[config.mk]
export PLATFORM = asap7
export DESIGN_NAME = counter_sweep_ctrl
export DESIGN_NICKNAME = d
export VERILOG_FILES = /design/src/rtl/counter_sweep_ctrl.sv
export SDC_FILE = /design/constraint.sdc
export NUM_CORES = 1
export LEC_CHECK = 0
export ABC_AREA = 0
export BUFFER_PORTS_ARGS = -buffer_cell BUFx2_ASAP7_75t_R
export CAP_MARGIN = 40
export CELL_PAD_IN_SITES_DETAIL_PLACEMENT = 1
export CELL_PAD_IN_SITES_GLOBAL_PLACEMENT = 1
export CORE_UTILIZATION = 42
export CORNER = WC
export DETAILED_ROUTE_END_ITERATION = 8
export PLACE_DENSITY_LB_ADDON = 0.1
export SYNTH_ARGS = -nofsm -noshare
export SYNTH_HDL_FRONTEND = slang
export SYNTH_SLANG_ARGS = --single-unit
[constraint.sdc]
# times in ps, capacitances in fF
create_clock -name clk -period 480 [get_ports clk]
set_input_delay 48 -clock clk [delete_from_list [all_inputs] [get_ports clk]]
set_output_delay 48 -clock clk [all_outputs]
set_load 2 [all_outputs]
[src/rtl/counter_sweep_ctrl.sv]
// counter_sweep_ctrl
// Owns a WIDTH-bit up/down count register and sweeps it between a programmed
// start and limit value. The sweep is one-shot, wrap or ping-pong, and a
// prescaler sets the step rate. A control master configures the block and
// then drives go/pause/stop. All outputs are registered.

module counter_sweep_ctrl #(
  parameter int WIDTH = 4,
  parameter int DIV_W = 8
) (
  input  logic             clk,
  input  logic             rst,
  input  logic             cfg_valid,
  output logic             cfg_ready,
  input  logic [WIDTH-1:0] cfg_start,
  input  logic [WIDTH-1:0] cfg_limit,
  input  logic [1:0]       cfg_mode,
  input  logic             cfg_dir,
  input  logic [DIV_W-1:0] cfg_div,
  input  logic             go,
  input  logic             pause,
  input  logic             stop,
  output logic [WIDTH-1:0] count,
  output logic             up_down,
  output logic             busy,
  output logic             done,
  output logic             wrap_pulse
);

  typedef enum logic [2:0] {
    S_IDLE,
    S_ARMED,
    S_RUN,
    S_HOLD,
    S_DONE
  } state_t;

  localparam logic [1:0] MODE_WRAP = 2'b01;
  localparam logic [1:0] MODE_PING = 2'b10;

  state_t             state_q, state_d;
  logic [WIDTH-1:0]   count_q, count_d;
  logic               up_down_q, up_down_d;
  logic               busy_q, busy_d;
  logic               done_q, done_d;
  logic               wrap_q, wrap_d;
  logic [DIV_W-1:0]   presc_q, presc_d;
  logic [WIDTH-1:0]   start_q, start_d;
  logic [WIDTH-1:0]   limit_q, limit_d;
  logic [1:0]         mode_q, mode_d;
  logic               dir_q, dir_d;
  logic [DIV_W-1:0]   div_q, div_d;

  logic [WIDTH-1:0]   endpoint;
  logic [WIDTH-1:0]   count_inc;
  logic [WIDTH-1:0]   count_dec;
  logic               at_end;
  logic               cfg_accept;

  // Configuration is only taken when nothing is sweeping; the endpoint flips
  // between limit and start depending on whether we still travel in the
  // configured direction.
  always_comb begin
    cfg_ready  = (state_q == S_IDLE) || (state_q == S_DONE);
    cfg_accept = cfg_valid && cfg_ready;
    endpoint   = (up_down_q == dir_q) ? limit_q : start_q;
    at_end     = (count_q == endpoint);
    count_inc  = count_q + WIDTH'(1);
    count_dec  = count_q - WIDTH'(1);
  end

  // Next-state and step logic; stop beats pause, pause beats go/step, and a
  // new configuration in DONE beats a simultaneous go.
  always_comb begin
    state_d   = state_q;
    count_d   = count_q;
    up_down_d = up_down_q;
    done_d    = 1'b0;
    wrap_d    = 1'b0;
    presc_d   = presc_q;
    start_d   = start_q;
    limit_d   = limit_q;
    mode_d    = mode_q;
    dir_d     = dir_q;
    div_d     = div_q;

    if (cfg_accept) begin
      start_d   = cfg_start;
      limit_d   = cfg_limit;
      mode_d    = cfg_mode;
      dir_d     = cfg_dir;
      div_d     = cfg_div;
      count_d   = cfg_start;
      up_down_d = cfg_dir;
      state_d   = stop ? S_IDLE : S_ARMED;
    end else begin
      case (state_q)
        S_ARMED: begin
          if (stop) begin
            state_d = S_IDLE;
          end else if (!pause && go) begin
            state_d = S_RUN;
            presc_d = '0;
          end
        end
        S_RUN: begin
          if (stop) begin
            state_d = S_IDLE;
          end else if (pause) begin
            state_d = S_HOLD;
          end else if (presc_q == div_q) begin
            presc_d = '0;
            if (!at_end) begin
              count_d = up_down_q ? count_inc : count_dec;
            end else begin
              case (mode_q)
                MODE_WRAP: begin
                  count_d = start_q;
                  wrap_d  = 1'b1;
                end
                MODE_PING: begin
                  up_down_d = ~up_down_q;
                  wrap_d    = 1'b1;
                  if (start_q != limit_q) begin
                    count_d = up_down_q ? count_dec : count_inc;
                  end
                end
                default: begin
                  state_d = S_DONE;
                  done_d  = 1'b1;
                end
              endcase
            end
          end else begin
            presc_d = presc_q + DIV_W'(1);
          end
        end
        S_HOLD: begin
          if (stop) begin
            state_d = S_IDLE;
          end else if (!pause) begin
            state_d = S_RUN;
          end
        end
        S_DONE: begin
          if (stop) begin
            state_d = S_IDLE;
          end else if (!pause && go) begin
            count_d   = start_q;
            up_down_d = dir_q;
            presc_d   = '0;
            state_d   = S_RUN;
          end
        end
        default: begin
          state_d = S_IDLE;
        end
      endcase
    end

    busy_d = (state_d == S_RUN) || (state_d == S_HOLD);
  end

  // State, count and configuration registers with synchronous reset.
  always_ff @(posedge clk) begin
    if (rst) begin
      state_q   <= S_IDLE;
      count_q   <= '0;
      up_down_q <= 1'b1;
      busy_q    <= 1'b0;
      done_q    <= 1'b0;
      wrap_q    <= 1'b0;
      presc_q   <= '0;
      start_q   <= '0;
      limit_q   <= '0;
      mode_q    <= '0;
      dir_q     <= 1'b0;
      div_q     <= '0;
    end else begin
      state_q   <= state_d;
      count_q   <= count_d;
      up_down_q <= up_down_d;
      busy_q    <= busy_d;
      done_q    <= done_d;
      wrap_q    <= wrap_d;
      presc_q   <= presc_d;
      start_q   <= start_d;
      limit_q   <= limit_d;
      mode_q    <= mode_d;
      dir_q     <= dir_d;
      div_q     <= div_d;
    end
  end

  assign count      = count_q;
  assign up_down    = up_down_q;
  assign busy       = busy_q;
  assign done       = done_q;
  assign wrap_pulse = wrap_q;

endmodule

# ---- After elaboration in Yosys (flattened, before gate mapping)
# Index checks and enable logic that the tools add are counted.
dict set report totals {
  output_inout_bits 9
  in_bits 25
  wordCells 101
  regBits 38
}
dict set report op_classes {
  bitwise_logic 5
  eq_ne 25
  n_addsub 3
  n_mux 42
  reduce_logical 14
}
# operator count
set ops {}
lappend ops {{4-bit 2-to-1 mux} 11}
lappend ops {{8-bit 2-to-1 mux} 5}
lappend ops {{3-bit 2-to-1 mux} 10}
lappend ops {{4-bit one-hot mux with 2 select lines} 2}
lappend ops {{8-bit one-hot mux with 2 select lines} 1}
lappend ops {{8-bit AND reduction} 2}
lappend ops {{3-bit inequality test, second input constant} 5}
lappend ops {{3-bit by 2-bit == test with 1-bit output, second input constant} 4}
lappend ops {{1-bit 2-to-1 mux} 11}
lappend ops {{3-bit one-hot mux with 3 select lines} 1}
lappend ops {{8-bit by 1-bit adder with 8-bit output, second input constant} 1}
lappend ops {{8-bit == test} 1}
lappend ops {{7-bit OR reduction} 1}
lappend ops {{2-bit inequality test, second input constant} 3}
lappend ops {{3-bit by 2-bit inequality test with 1-bit output, second input constant} 2}
lappend ops {{6-bit AND reduction} 1}
lappend ops {{5-bit by 3-bit inequality test with 1-bit output, second input constant} 1}
lappend ops {{5-bit inequality test, second input constant} 1}
lappend ops {{1-bit NOT} 5}
lappend ops {{4-bit by 1-bit adder with 4-bit output, second input constant} 1}
lappend ops {{4-bit == test} 1}
lappend ops {{4-bit inequality test} 1}
lappend ops {{2-bit OR reduction} 2}
lappend ops {{4-bit by 1-bit subtractor with 4-bit output, second input constant} 1}
lappend ops {{other kinds (13)} 15}

# ---- Depth between registers and ports, before layout
# Gate-level depths: netlist of the first run.
dict set report logic_depth {
  ltp_word 11
  depth_mapped 9
  mapped_depth_nobuf 7
}

# ---- Worst setup path after synthesis of the first run
# Ideal clock, no wire load.
dict set report synth_timing {
  path_kind {flip-flop to flip-flop}
  startpoint {register state_q[0]}
  endpoint {register presc_q[7]}
  period_less_slack_ps 483.9
  setup_slack_ps -3.9
  setup_time_ps 27.6
  required_time_ps 452.4
  path_buffers 1
  path_stages_with_launch 9
  arrival_time_ps 456.3
  cell_sequence {DFFHQNx1 -> BUFx4f -> AND3x1 -> OR3x1 -> AO211x2 -> OR4x1 -> OR3x1 -> XOR2x2 -> AND2x4}
}
dict set report synth_via {
  elab_chain_cells 5
  word_cells_on_any_way 15
  classes_between {7 x eq/ne; 1 x mux; 1 x bitwise; 6 x reduce/logical}
}
# element line_no
set synth_lines {}
lappend synth_lines {{start, declared} 41} ;# state_t state_q, state_d;
lappend synth_lines {{start signal, assigned} 180} ;# state_q <= state_d;
lappend synth_lines {{branches (longest 5 deep; another with 6-bit AND reduction)} n/a}
lappend synth_lines {{end signal, assigned} 186} ;# presc_q <= presc_d;
lappend synth_lines {{end, declared} 47} ;# logic [DIV_W-1:0] presc_q, presc_d;
# Parallel ways; which one is timed is not known.
# A chain may end at the register's enable or synchronous reset.

# ---- Worst setup path in the final report of the first run
dict set report layout_timing {
  startpoint {register dir_q}
  endpoint {register state_q[2]}
}
dict set report layout_via {
  elab_chain_cells 9
}
# element line_no
set layout_lines {}
lappend layout_lines {{start, declared} 51} ;# logic dir_q, dir_d;
lappend layout_lines {{start signal, assigned} 190} ;# dir_q <= dir_d;
lappend layout_lines {{1-bit == test} 66} ;# endpoint = (up_down_q == dir_q) ? limit_q : start_q;
lappend layout_lines {{4-bit 2-to-1 mux} 66}
lappend layout_lines {{4-bit == test} 67} ;# at_end = (count_q == endpoint);
lappend layout_lines {{3-bit 2-to-1 mux} 113} ;# if (!at_end) begin
lappend layout_lines {{3-bit 2-to-1 mux} 111} ;# end else if (presc_q == div_q) begin
lappend layout_lines {{3-bit 2-to-1 mux} 109} ;# end else if (pause) begin
lappend layout_lines {{3-bit 2-to-1 mux} 107} ;# if (stop) begin
lappend layout_lines {{3-bit one-hot mux with 3 select lines} 97} ;# case (state_q)
lappend layout_lines {{3-bit 2-to-1 mux} 87} ;# if (cfg_accept) begin
# No other way between the ends.

==> results of run 1 <==
[area by class of cell]
type	instances	area, um2
repair buffers	91	6.838
well taps	68	1.983
multi-input cells	210	22.77
inverters	27	1.196
clock buffers	5	0.3645
fillers	635	42.05
flip-flops and latches	37	10.79
clock inverters	3	0.2624
[registers in the layout, summed over array words and instances (netlist names)]
name and count:
state_q 3, div_q 8, count 4, mode_q 2, done 1, dir_q 1, start_q 4, presc_q 8
limit_q 4, up_down 1, wrap_pulse 1
[worst max path at each step]
stage / startpoint / end / depth (start not counted)
3_5_place_dp: state_q[0] / count[2] / 8
5_1_grt: state_q[0] / count[2] / 8
6_report: dir_q / state_q[2] / 7
3_3_place_gp: state_q[0] / count[2] / 8
2_1_floorplan: up_down / state_q[2] / 8
4_1_cts: state_q[0] / count[2] / 8
[Yosys cell counts, types with 2 or more instances]
master and count:
AND2x2 6, AO32x1 4, OR4x1 5, OR3x1 32, BUFx3 5, AO221x1 4, AND4x1 9, OA21x2 14
AO21x1 12, AND3x1 16, OR2x2 13, BUFx4f 2, AND4x2 3, OA211x2 22, AND2x4 3, BUFx2 24
DFFHQNx1 37, NOR2x1 6, AOI21x1 2, BUFx6f 2, AOI211x1 3, NAND2x1 22, XNOR2x2 11, OAI21x1 4
INVx1 26, XOR2x2 10
[worst register-to-register path: stages (launching register included)]
cell and delay [ps]:
DFFHQNx1 105, XOR2x2 78, OR3x1 35, AND4x1 54
AND2x4 37, AND4x1 50, AO32x1 38, AND4x2 52
[layer usage]
layer | track usage, % | up-vias | part of all wire (%) | wire, um
M6 | 0 | 0 | 0 | 0
M3 | 16.72 | 145 | 50 | 445
M7 | 0 | - | 0 | 0
M2 | 18.17 | 1677 | 40 | 355
M5 | 2.208 | 0 | 2.8 | 25
M4 | 1.954 | 25 | 6.6 | 58
M1 | - | 1191 | - | -
[timing repair]
item / CTS / global route
setup buffers: 3 / 8
setup endpoints to repair: 4 / 8
pin swaps: 0 / 5
resized for setup: 1 / 4
hold buffers: 5 / 6
endpoints found under the hold margin: 5 / 6
[power breakdown]
group          leakage [nW]  total [mW]  internal (mW)  switching [mW]
registers               101      0.0819         0.0769         0.00483
clock network          8.96      0.0390         0.0112          0.0278
logic                   427      0.0805         0.0439          0.0362
total                   538       0.201          0.132          0.0688
[through the flow]
| step | instance area, um2 | hold slack, ps | power (mW) |
|---|---|---|---|
| floorplan | 37.49 | 62.98 | 0.1472 |
| global placement | 41.84 | 94.34 | 0.1619 |
| detailed placement | 41.84 | 95.04 | 0.1622 |
| CTS | 43.08 | 0.3863 | 0.2005 |
| global route | 44.21 | 8.094 | 0.2082 |
| finish | 44.21 | 11.49 | 0.2014 |
[kinds of logic (layout without fill, tap and decap cells)]
| logic type | count (synthesis) | after routing |
|---|---|---|
| compound gates | 69 | 69 |
| xor+xnor | 23 | 23 |
| buf+inv | 60 | 126 |
| flops | 37 | 37 |
| simple gates | 118 | 118 |
==> impl_metrics.yaml, run 1 <==
timing:
  timing.final.ws_setup_ps: 6.705
  max_freq_ghz: 2.113
  setup_viol: 0
  final.min_clock_period_ps: 473.3
  rsz0062_at_grt: "true"
  post-route-period-util_pct: 98.60
  setup_tns_ps: 0
  skew_ps: 10.54
  maxSlewViolCount: 0
  worst_pin_slew_ps: 117.1
  relSlewSlack_pct: 63.40
  hold_viol: 0
logic_synthesis:
  synth.top_cell.area_share_pct: 28.78
  synth_comb_area_leader: "simple AND/OR/NAND/NOR gates"
  synth_area_per_cell_um2: 0.1221
  synthTopCellsByArea: "DFFHQNx1, OR3x1, OA211x2"
  yosys_most_used_dff: "DFFHQNx1"
  synth_cell_type_count: 36
  synth-simple-area-share_pct: 29.13
  synth.net_count: 332
  synth-compound-area-share_pct: 21.74
  synth_xor_area_share_pct: 9.918
  ys_seq_area_share_pct: 28.78
  synth_adder_area_share_pct: 0
  synthArstFlopShare_pct: 0
  synthesis.area_um2: 37.49
  synth_seq_cells: 37
  yosysTopAreaCell: "DFFHQNx1"
  yosys_warnings: 1
  syn_inst: 307
cells_and_area:
  diodes: 0
  fin_cells: 441
  layout_commonest_cell: "BUFx2"
  utilization_pct: 51.25
  nNetsFinal: 397
  drive_gt1_share_pct: 50.13
  final_cell_mix: "BUFx2, DFFHQNx1, OR3x1"
  synthToLayoutAreaGrowth_pct: 17.93
detailed_routing:
  ant_nets: 0
  dr_total_vias: 3038
  vias_per_cell: 6.889
  drtIter0Drc: 78
  route.detailed.drc: 0
  dr.pass1.iters: 3
  wl_per_cell_um: 2.007
  wl_um: 885
setup_path:
  crit_slowest_cell: "DFFHQNx1"
  critPathMostFrequentCell: "AND4x1"
  reg2reg_slack_ps: 7
  critPathBufInv: 0
  crit_fanout: 8
  cp.arrival_ps: 533
  reg2reg_depth: 7
  worstPathCellList: "XOR2x2, OR3x1, AND4x1, AND2x4, AND4x1, AO32x1, AND4x2"
  timing.rr.end: "state_q[2]"
  crit_required_ps: 540
  path_class: "reg -> reg"
  reg2reg_from: "dir_q"
  critPathMaxStageDelay_ps: 105
  startpoint_type: "register"
  critPathTopFamily: "simple AND/OR/NAND/NOR gates"
  setup.worst_path.end_class: "register"
grt:
  track_usage_pct: 8.068
  grt_max_degree: 33
  grt_pass1_wl_um: 1384
  grt_pass1_vias: 2872
  grt_overflow: 0
cts:
  cts.sinks: 37
  cts-buffers-inserted: 5
  cts_tree: "done"
  clock_latency_ps: 84
  clockBufferDepth: 2
  cts.clk_slew.worst_paths_ps: 66
  cts_max_level: 2
  cts_root_buffer: "BUFx2"
die:
  die_y_um: 11.45
  rows: 34
  core_area_um2: 86.26
  die_x_um: 11.45
  die_area_um2: 131.0
  start_util_pct: 43.46
  io_pins: 34
placement:
  dp_hpwl_um: 652.8
  dp_worst_setup_slack_ps: 6.375
  numPortBuffers: 33
  place_inst: 411
  gp_congestion: 0.5752
min_path:
  whs_path_depth: 3
  hp-class: "in -> reg"
  whs_endpoint: "done"
  hp-start: "pause"
power_and_ir_drop:
  leakagePower_nw: 537.7
  ir_drop_mv: 1.092
  power_density_mw_per_mm2: 4555
run_status:
  status: "finished clean"
job:
  max_cap_viol_count: 0
Note: power is estimated with default switching activity, not from simulation.
==> run 2: changes to the inputs <==
--- a/config.mk
+++ b/config.mk
@@ -10,7 +10,7 @@
 export CAP_MARGIN = 40
 export CELL_PAD_IN_SITES_DETAIL_PLACEMENT = 1
 export CELL_PAD_IN_SITES_GLOBAL_PLACEMENT = 1
-export CORE_UTILIZATION = 42
+export CORE_UTILIZATION = 50
 export CORNER = WC
 export DETAILED_ROUTE_END_ITERATION = 8
 export PLACE_DENSITY_LB_ADDON = 0.1
==> constraint.sdc (replaced) <==
# times in ps, capacitances in fF
create_clock -name clk -period 610 [get_ports clk]
set_input_delay 61 -clock clk [delete_from_list [all_inputs] [get_ports clk]]
set_output_delay 61 -clock clk [all_outputs]
set_load 2 [all_outputs]
==> run 2 against run 1 <==
Compared with the run above:
- clock power shrank 18%
- sequential power shrank 20%
- wire length shrank 12%
- maximum frequency shrank 10%
- register-to-register slack gained 76 ps
- global-route usage grew 0.65 points
- sequential cell count is the same
- clock-buffer cell count grew 1
- critical path type unchanged
==> impl_metrics.yaml, run 2 (synthesis results as in run 1) <==
cts:
  cts_setup_buffers: 0
  cts_root_buffer: "BUFx2"
  cts_tree: "done"
  clock_latency_ps: 82
  cts.clk_slew.worst_paths_ps: 60
  clockBufferDepth: 2
  cts_max_level: 2
  cts.sinks: 37
  cts-buffers-inserted: 5
power_and_ir_drop:
  leakagePower_nw: 461.6
  power_density_mw_per_mm2: 3792
  ir_drop_mv: 1.079
run_status:
  status: "finished clean"
detailed_routing:
  wl_um: 783
  wl_m3_um: 406
  wl_m2_um: 302
  wl_per_cell_um: 2.055
  dr.pass1.iters: 4
  top_layer: "M5"
  dr_total_vias: 2710
  route.detailed.drc: 0
  ant_nets: 0
  drtIter0Drc: 54
  route.m4.wl_um: 50
  vias_per_cell: 7.113
setup_path:
  critPathMaxStageDelay_ps: 134
  critPathMostFrequentCell: "OR3x1"
  startpoint_type: "register"
  crit_required_ps: 674
  crit_fanout: 9
  worstPathCellList: "INVx1, OR3x1, AO211x2, OR4x1, OR3x1, XOR2x2, AND2x4"
  setup.worst_path.end_class: "register"
  cp.arrival_ps: 591
  crit_slowest_cell: "DFFHQNx1"
  path_class: "reg -> reg"
die:
  die_area_um2: 113.6
  die_y_um: 10.66
  core_area_um2: 71.86
  rows: 31
  die_x_um: 10.66
  start_util_pct: 52.16
  io_pins: 34
cells_and_area:
  fillers: 545
  largestRegisters: "div_q x8, presc_q x8"
  final_cell_mix: "BUFx2, DFFHQNx1, OR3x1"
  diodes: 0
  regArea_um2: 10.79
  synthToLayoutAreaGrowth_pct: 6.690
  nNetsFinal: 344
  multi_input_area_um2: 22.79
  fin_cells: 381
  layout_commonest_cell: "BUFx2"
  drive_gt1_share_pct: 41.38
placement:
  gp_congestion: 0.5403
  place_inst: 373
  numPortBuffers: 33
  dp_hpwl_um: 573.6
timing:
  setup_viol: 0
  relSlewSlack_pct: 27.77
  final.min_clock_period_ps: 527.6
  holdWs_ps: 19.36
  max_freq_ghz: 1.895
  maxSlewViolCount: 0
  rsz0062_at_grt: "false"
  hold_viol: 0
  post-route-period-util_pct: 86.49
  skew_ps: 10.92
  worst_pin_slew_ps: 231.1
  setup_tns_ps: 0
grt:
  grt_pass1_wl_um: 1259
  grt_pass1_vias: 2666
  grt_overflow: 0
  grt_max_degree: 33
  track_usage_pct: 8.716
min_path:
  hp-class: "in -> reg"
job:
  max_cap_viol_count: 0
## run 2: cell count changes in the layout (fill, tap and decap cells not counted), sizes merged
cell and change:
INV -2, BUF -52
## run 2: metrics by stage
stage / setup slack (ps) / utilization, % / total power, mW / cell area [um2]
floorplan: 126.1 / - / 0.1159 / 37.49
detailed placement: 88.07 / 54.66 / 0.1216 / 39.28
CTS: 85.00 / 55.55 / 0.1520 / 39.92
global route: 67.28 / 55.65 / 0.1570 / 39.99
finish: 82.40 / 55.65 / 0.1517 / 39.99
global placement: 93.39 / 54.66 / 0.1213 / 39.28
## run 2: cell type report
class / instances / area share, %
Multi-Input combinational cell: 210 / 56.98
Inverter: 27 / 2.989
Tap cell: 62 / 4.521
Sequential cell: 37 / 26.98
Clock inverter: 1 / 0.1823
Timing Repair Buffer: 38 / 6.927
Clock buffer: 6 / 1.422
## run 2: worst paths after layout
check / start / to / slack, ps / cells after the start
worst max-delay path: state_q[2] / presc_q[7] / 82 / 7
worst min-delay path: cfg_div[7] / div_q[7] / 19 / 2
worst min register to register: presc_q[1] / presc_q[1] / 107 / 2
worst max register to register: state_q[2] / presc_q[7] / 82 / 7
## run 2: repair_timing
action | 4_1_cts | 5_1_grt
resized for setup | 0 | 0
endpoints found under the hold margin | 0 | 1
endpoints found under the setup margin | 0 | 0
hold buffers | 0 | 1
## run 2: routing by layer
metal,vias up,GRT usage (%)
M1,1083,-
M2,1485,18.88
M3,114,18.91
M4,28,2.092
M5,0,2.138
M6,0,0
M7,-,0
## run 2: report_power, final
group	total (mW)	switching [mW]	leakage [nW]	internal, mW
Combinational	0.0541	0.0253	350	0.0285
Clock	0.0320	0.0194	10.0	0.0125
Sequential	0.0655	0.00492	101	0.0605
## run 2: critical path: cells and delay by family (launching register included)
| family | cells | cell delay (ps) |
|---|---|---|
| compound gates | 1 | 46 |
| xor+xnor | 1 | 54 |
| buf+inv | 1 | 58 |
| flops | 1 | 134 |
| simple gates | 4 | 221 |
==> run 3: changes to the inputs <==
--- a/config.mk
+++ b/config.mk
@@ -6,9 +6,10 @@
 export NUM_CORES = 1
 export LEC_CHECK = 0
 export ABC_AREA = 0
+export ABC_CLOCK_PERIOD_IN_PS = 610
 export BUFFER_PORTS_ARGS = -buffer_cell BUFx2_ASAP7_75t_R
 export CAP_MARGIN = 40
-export CELL_PAD_IN_SITES_DETAIL_PLACEMENT = 1
+export CELL_PAD_IN_SITES_DETAIL_PLACEMENT = 0
 export CELL_PAD_IN_SITES_GLOBAL_PLACEMENT = 1
 export CORE_UTILIZATION = 50
 export CORNER = WC
==> run 3 against run 2 <==
Compared with the run above:
- design area increased by 1.0%
- combinational power about the same
- clock-buffer cell count increased by 1
- sequential power about the same
- total power increased by 9.6%
- highest routed layer unchanged
==> impl_metrics.yaml, run 3 (synthesis results as in run 1) <==
run_status:
  status: "finished clean"
setup_path:
  reg2reg_slack_ps: 78
  crit_required_ps: 672
  critPathBufInv: 1
  crit_slowest_cell: "DFFHQNx1"
  crit_cells: 7
  critPathMostFrequentCell: "OR3x1"
  critPathMaxStageDelay_ps: 134
  reg2reg_from: "state_q[2]"
  startpoint_type: "register"
  worstPathCellList: "INVx1, OR3x1, AO211x2, OR4x1, OR3x1, XOR2x2, AND2x4"
  path_class: "reg -> reg"
  cp.arrival_ps: 594
  critPathTopFamily: "simple AND/OR/NAND/NOR gates"
  timing.rr.end: "presc_q[7]"
  reg2reg_depth: 7
  setup.worst_path.end_class: "register"
  crit_fanout: 9
timing:
  setup_viol: 0
  post-route-period-util_pct: 87.27
  worst_pin_slew_ps: 230.7
  final.min_clock_period_ps: 532.3
  max_freq_ghz: 1.879
  relSlewSlack_pct: 27.91
  skew_ps: 9.372
  hold_viol: 0
  setup_tns_ps: 0
  rsz0062_at_grt: "false"
  maxSlewViolCount: 0
detailed_routing:
  wl_m2_um: 287
  route.m4.wl_um: 56
  top_layer: "M5"
  dr_total_vias: 2733
  wl_um: 742
  dr.pass1.iters: 4
  drtIter0Drc: 70
  wl_m3_um: 378
  wl_per_cell_um: 1.948
  vias_per_cell: 7.173
  route.detailed.drc: 0
  ant_nets: 0
cts:
  cts_setup_buffers: 0
  clock_latency_ps: 83
  cts_max_level: 2
  cts_tree: "done"
  cts.clk_slew.worst_paths_ps: 61
  clockBufferDepth: 2
  cts_root_buffer: "BUFx2"
  cts_resized: 0
  hold_buffers: 0
  cts.sinks: 37
  cts-buffers-inserted: 5
job:
  max_cap_viol_count: 0
cells_and_area:
  drive_gt1_share_pct: 41.38
  fillers: 408
  layout_commonest_cell: "BUFx2"
  nNetsFinal: 343
  largestRegisters: "div_q x8, presc_q x8"
  synthToLayoutAreaGrowth_pct: 7.780
  final_cell_mix: "BUFx2, DFFHQNx1, OR3x1"
  diodes: 0
die:
  die_area_um2: 113.6
  io_pins: 34
  start_util_pct: 52.16
  die_x_um: 10.66
  core_area_um2: 71.86
  rows: 31
  die_y_um: 10.66
placement:
  dp_hpwl_um: 534.4
  gp_congestion: 0.5403
  numPortBuffers: 33
power_and_ir_drop:
  ir_drop_mv: 1.352
  leakagePower_nw: 471.6
  p_total_mw: 0.1663
  power_density_mw_per_mm2: 4116
grt:
  grt_max_degree: 33
  grt_pass1_vias: 2503
  grt_overflow: 0
  track_usage_pct: 8.129
  grt_pass1_wl_um: 1165
min_path:
  hp-class: "in -> reg"
  hp-start: "cfg_start[3]"
  whs_endpoint: "start_q[3]"
  whs_path_depth: 2
[run 3: power breakdown]
group	total, mW	internal (mW)	switching [mW]
clock network	0.0470	0.0259	0.0211
registers	0.0655	0.0605	0.00488
logic	0.0538	0.0284	0.0250
total	0.166	0.115	0.0510
[run 3: worst max path at each step]
stage / start / to / slack [ps]
after global routing: state_q[2] / presc_q[7] / 58
after detailed placement: state_q[2] / presc_q[7] / 90
after CTS: state_q[2] / presc_q[7] / 81
after global placement: state_q[2] / presc_q[7] / 93
after floorplan: state_q[0] / presc_q[7] / 126
final: state_q[2] / presc_q[7] / 78
[run 3: worst reg2reg max path: cells and delay by family, from the launching register on]
| kind | cells | stage delay (ps) |
|---|---|---|
| buf+inv | 1 | 59 |
| flops | 1 | 134 |
| simple gates | 4 | 221 |
| compound gates | 1 | 46 |
| xor+xnor | 1 | 54 |
[run 3: layout make-up]
type	instances	area [um2]	share of cell area, %
clock buffers	7	1.006	2.490
inverters	27	1.196	2.959
well taps	62	1.808	4.475
multi-input cells	210	22.79	56.41
repair buffers	37	2.697	6.676
flip-flops and latches	37	10.79	26.71
clock inverters	1	0.1166	0.2887
[run 3: stage by stage]
| step | utilization (%) | cells | area [um2] | setup WS (ps) | hold slack [ps] |
|---|---|---|---|---|---|
| 4_1_cts | 56.22 | 381 | 40.40 | 80.99 | 5.163 |
| 5_1_grt | 56.22 | 381 | 40.40 | 57.98 | 0.5729 |
| 6_report | 56.22 | 381 | 40.40 | 77.66 | 8.754 |
| 2_1_floorplan | - | 307 | 37.49 | 126.1 | 75.98 |
| 3_5_place_dp | 54.66 | 373 | 39.28 | 90.19 | 105.5 |
| 3_3_place_gp | 54.66 | 373 | 39.28 | 93.39 | 105.9 |
[run 3: layer usage]
layer  GRT usage (%)  vias to the layer above
M1                 -                     1082
M2             17.50                     1471
M3             17.55                      154
M4             2.272                       26
M5             1.913                        0
M6                 0                        0
M7                 0                        -
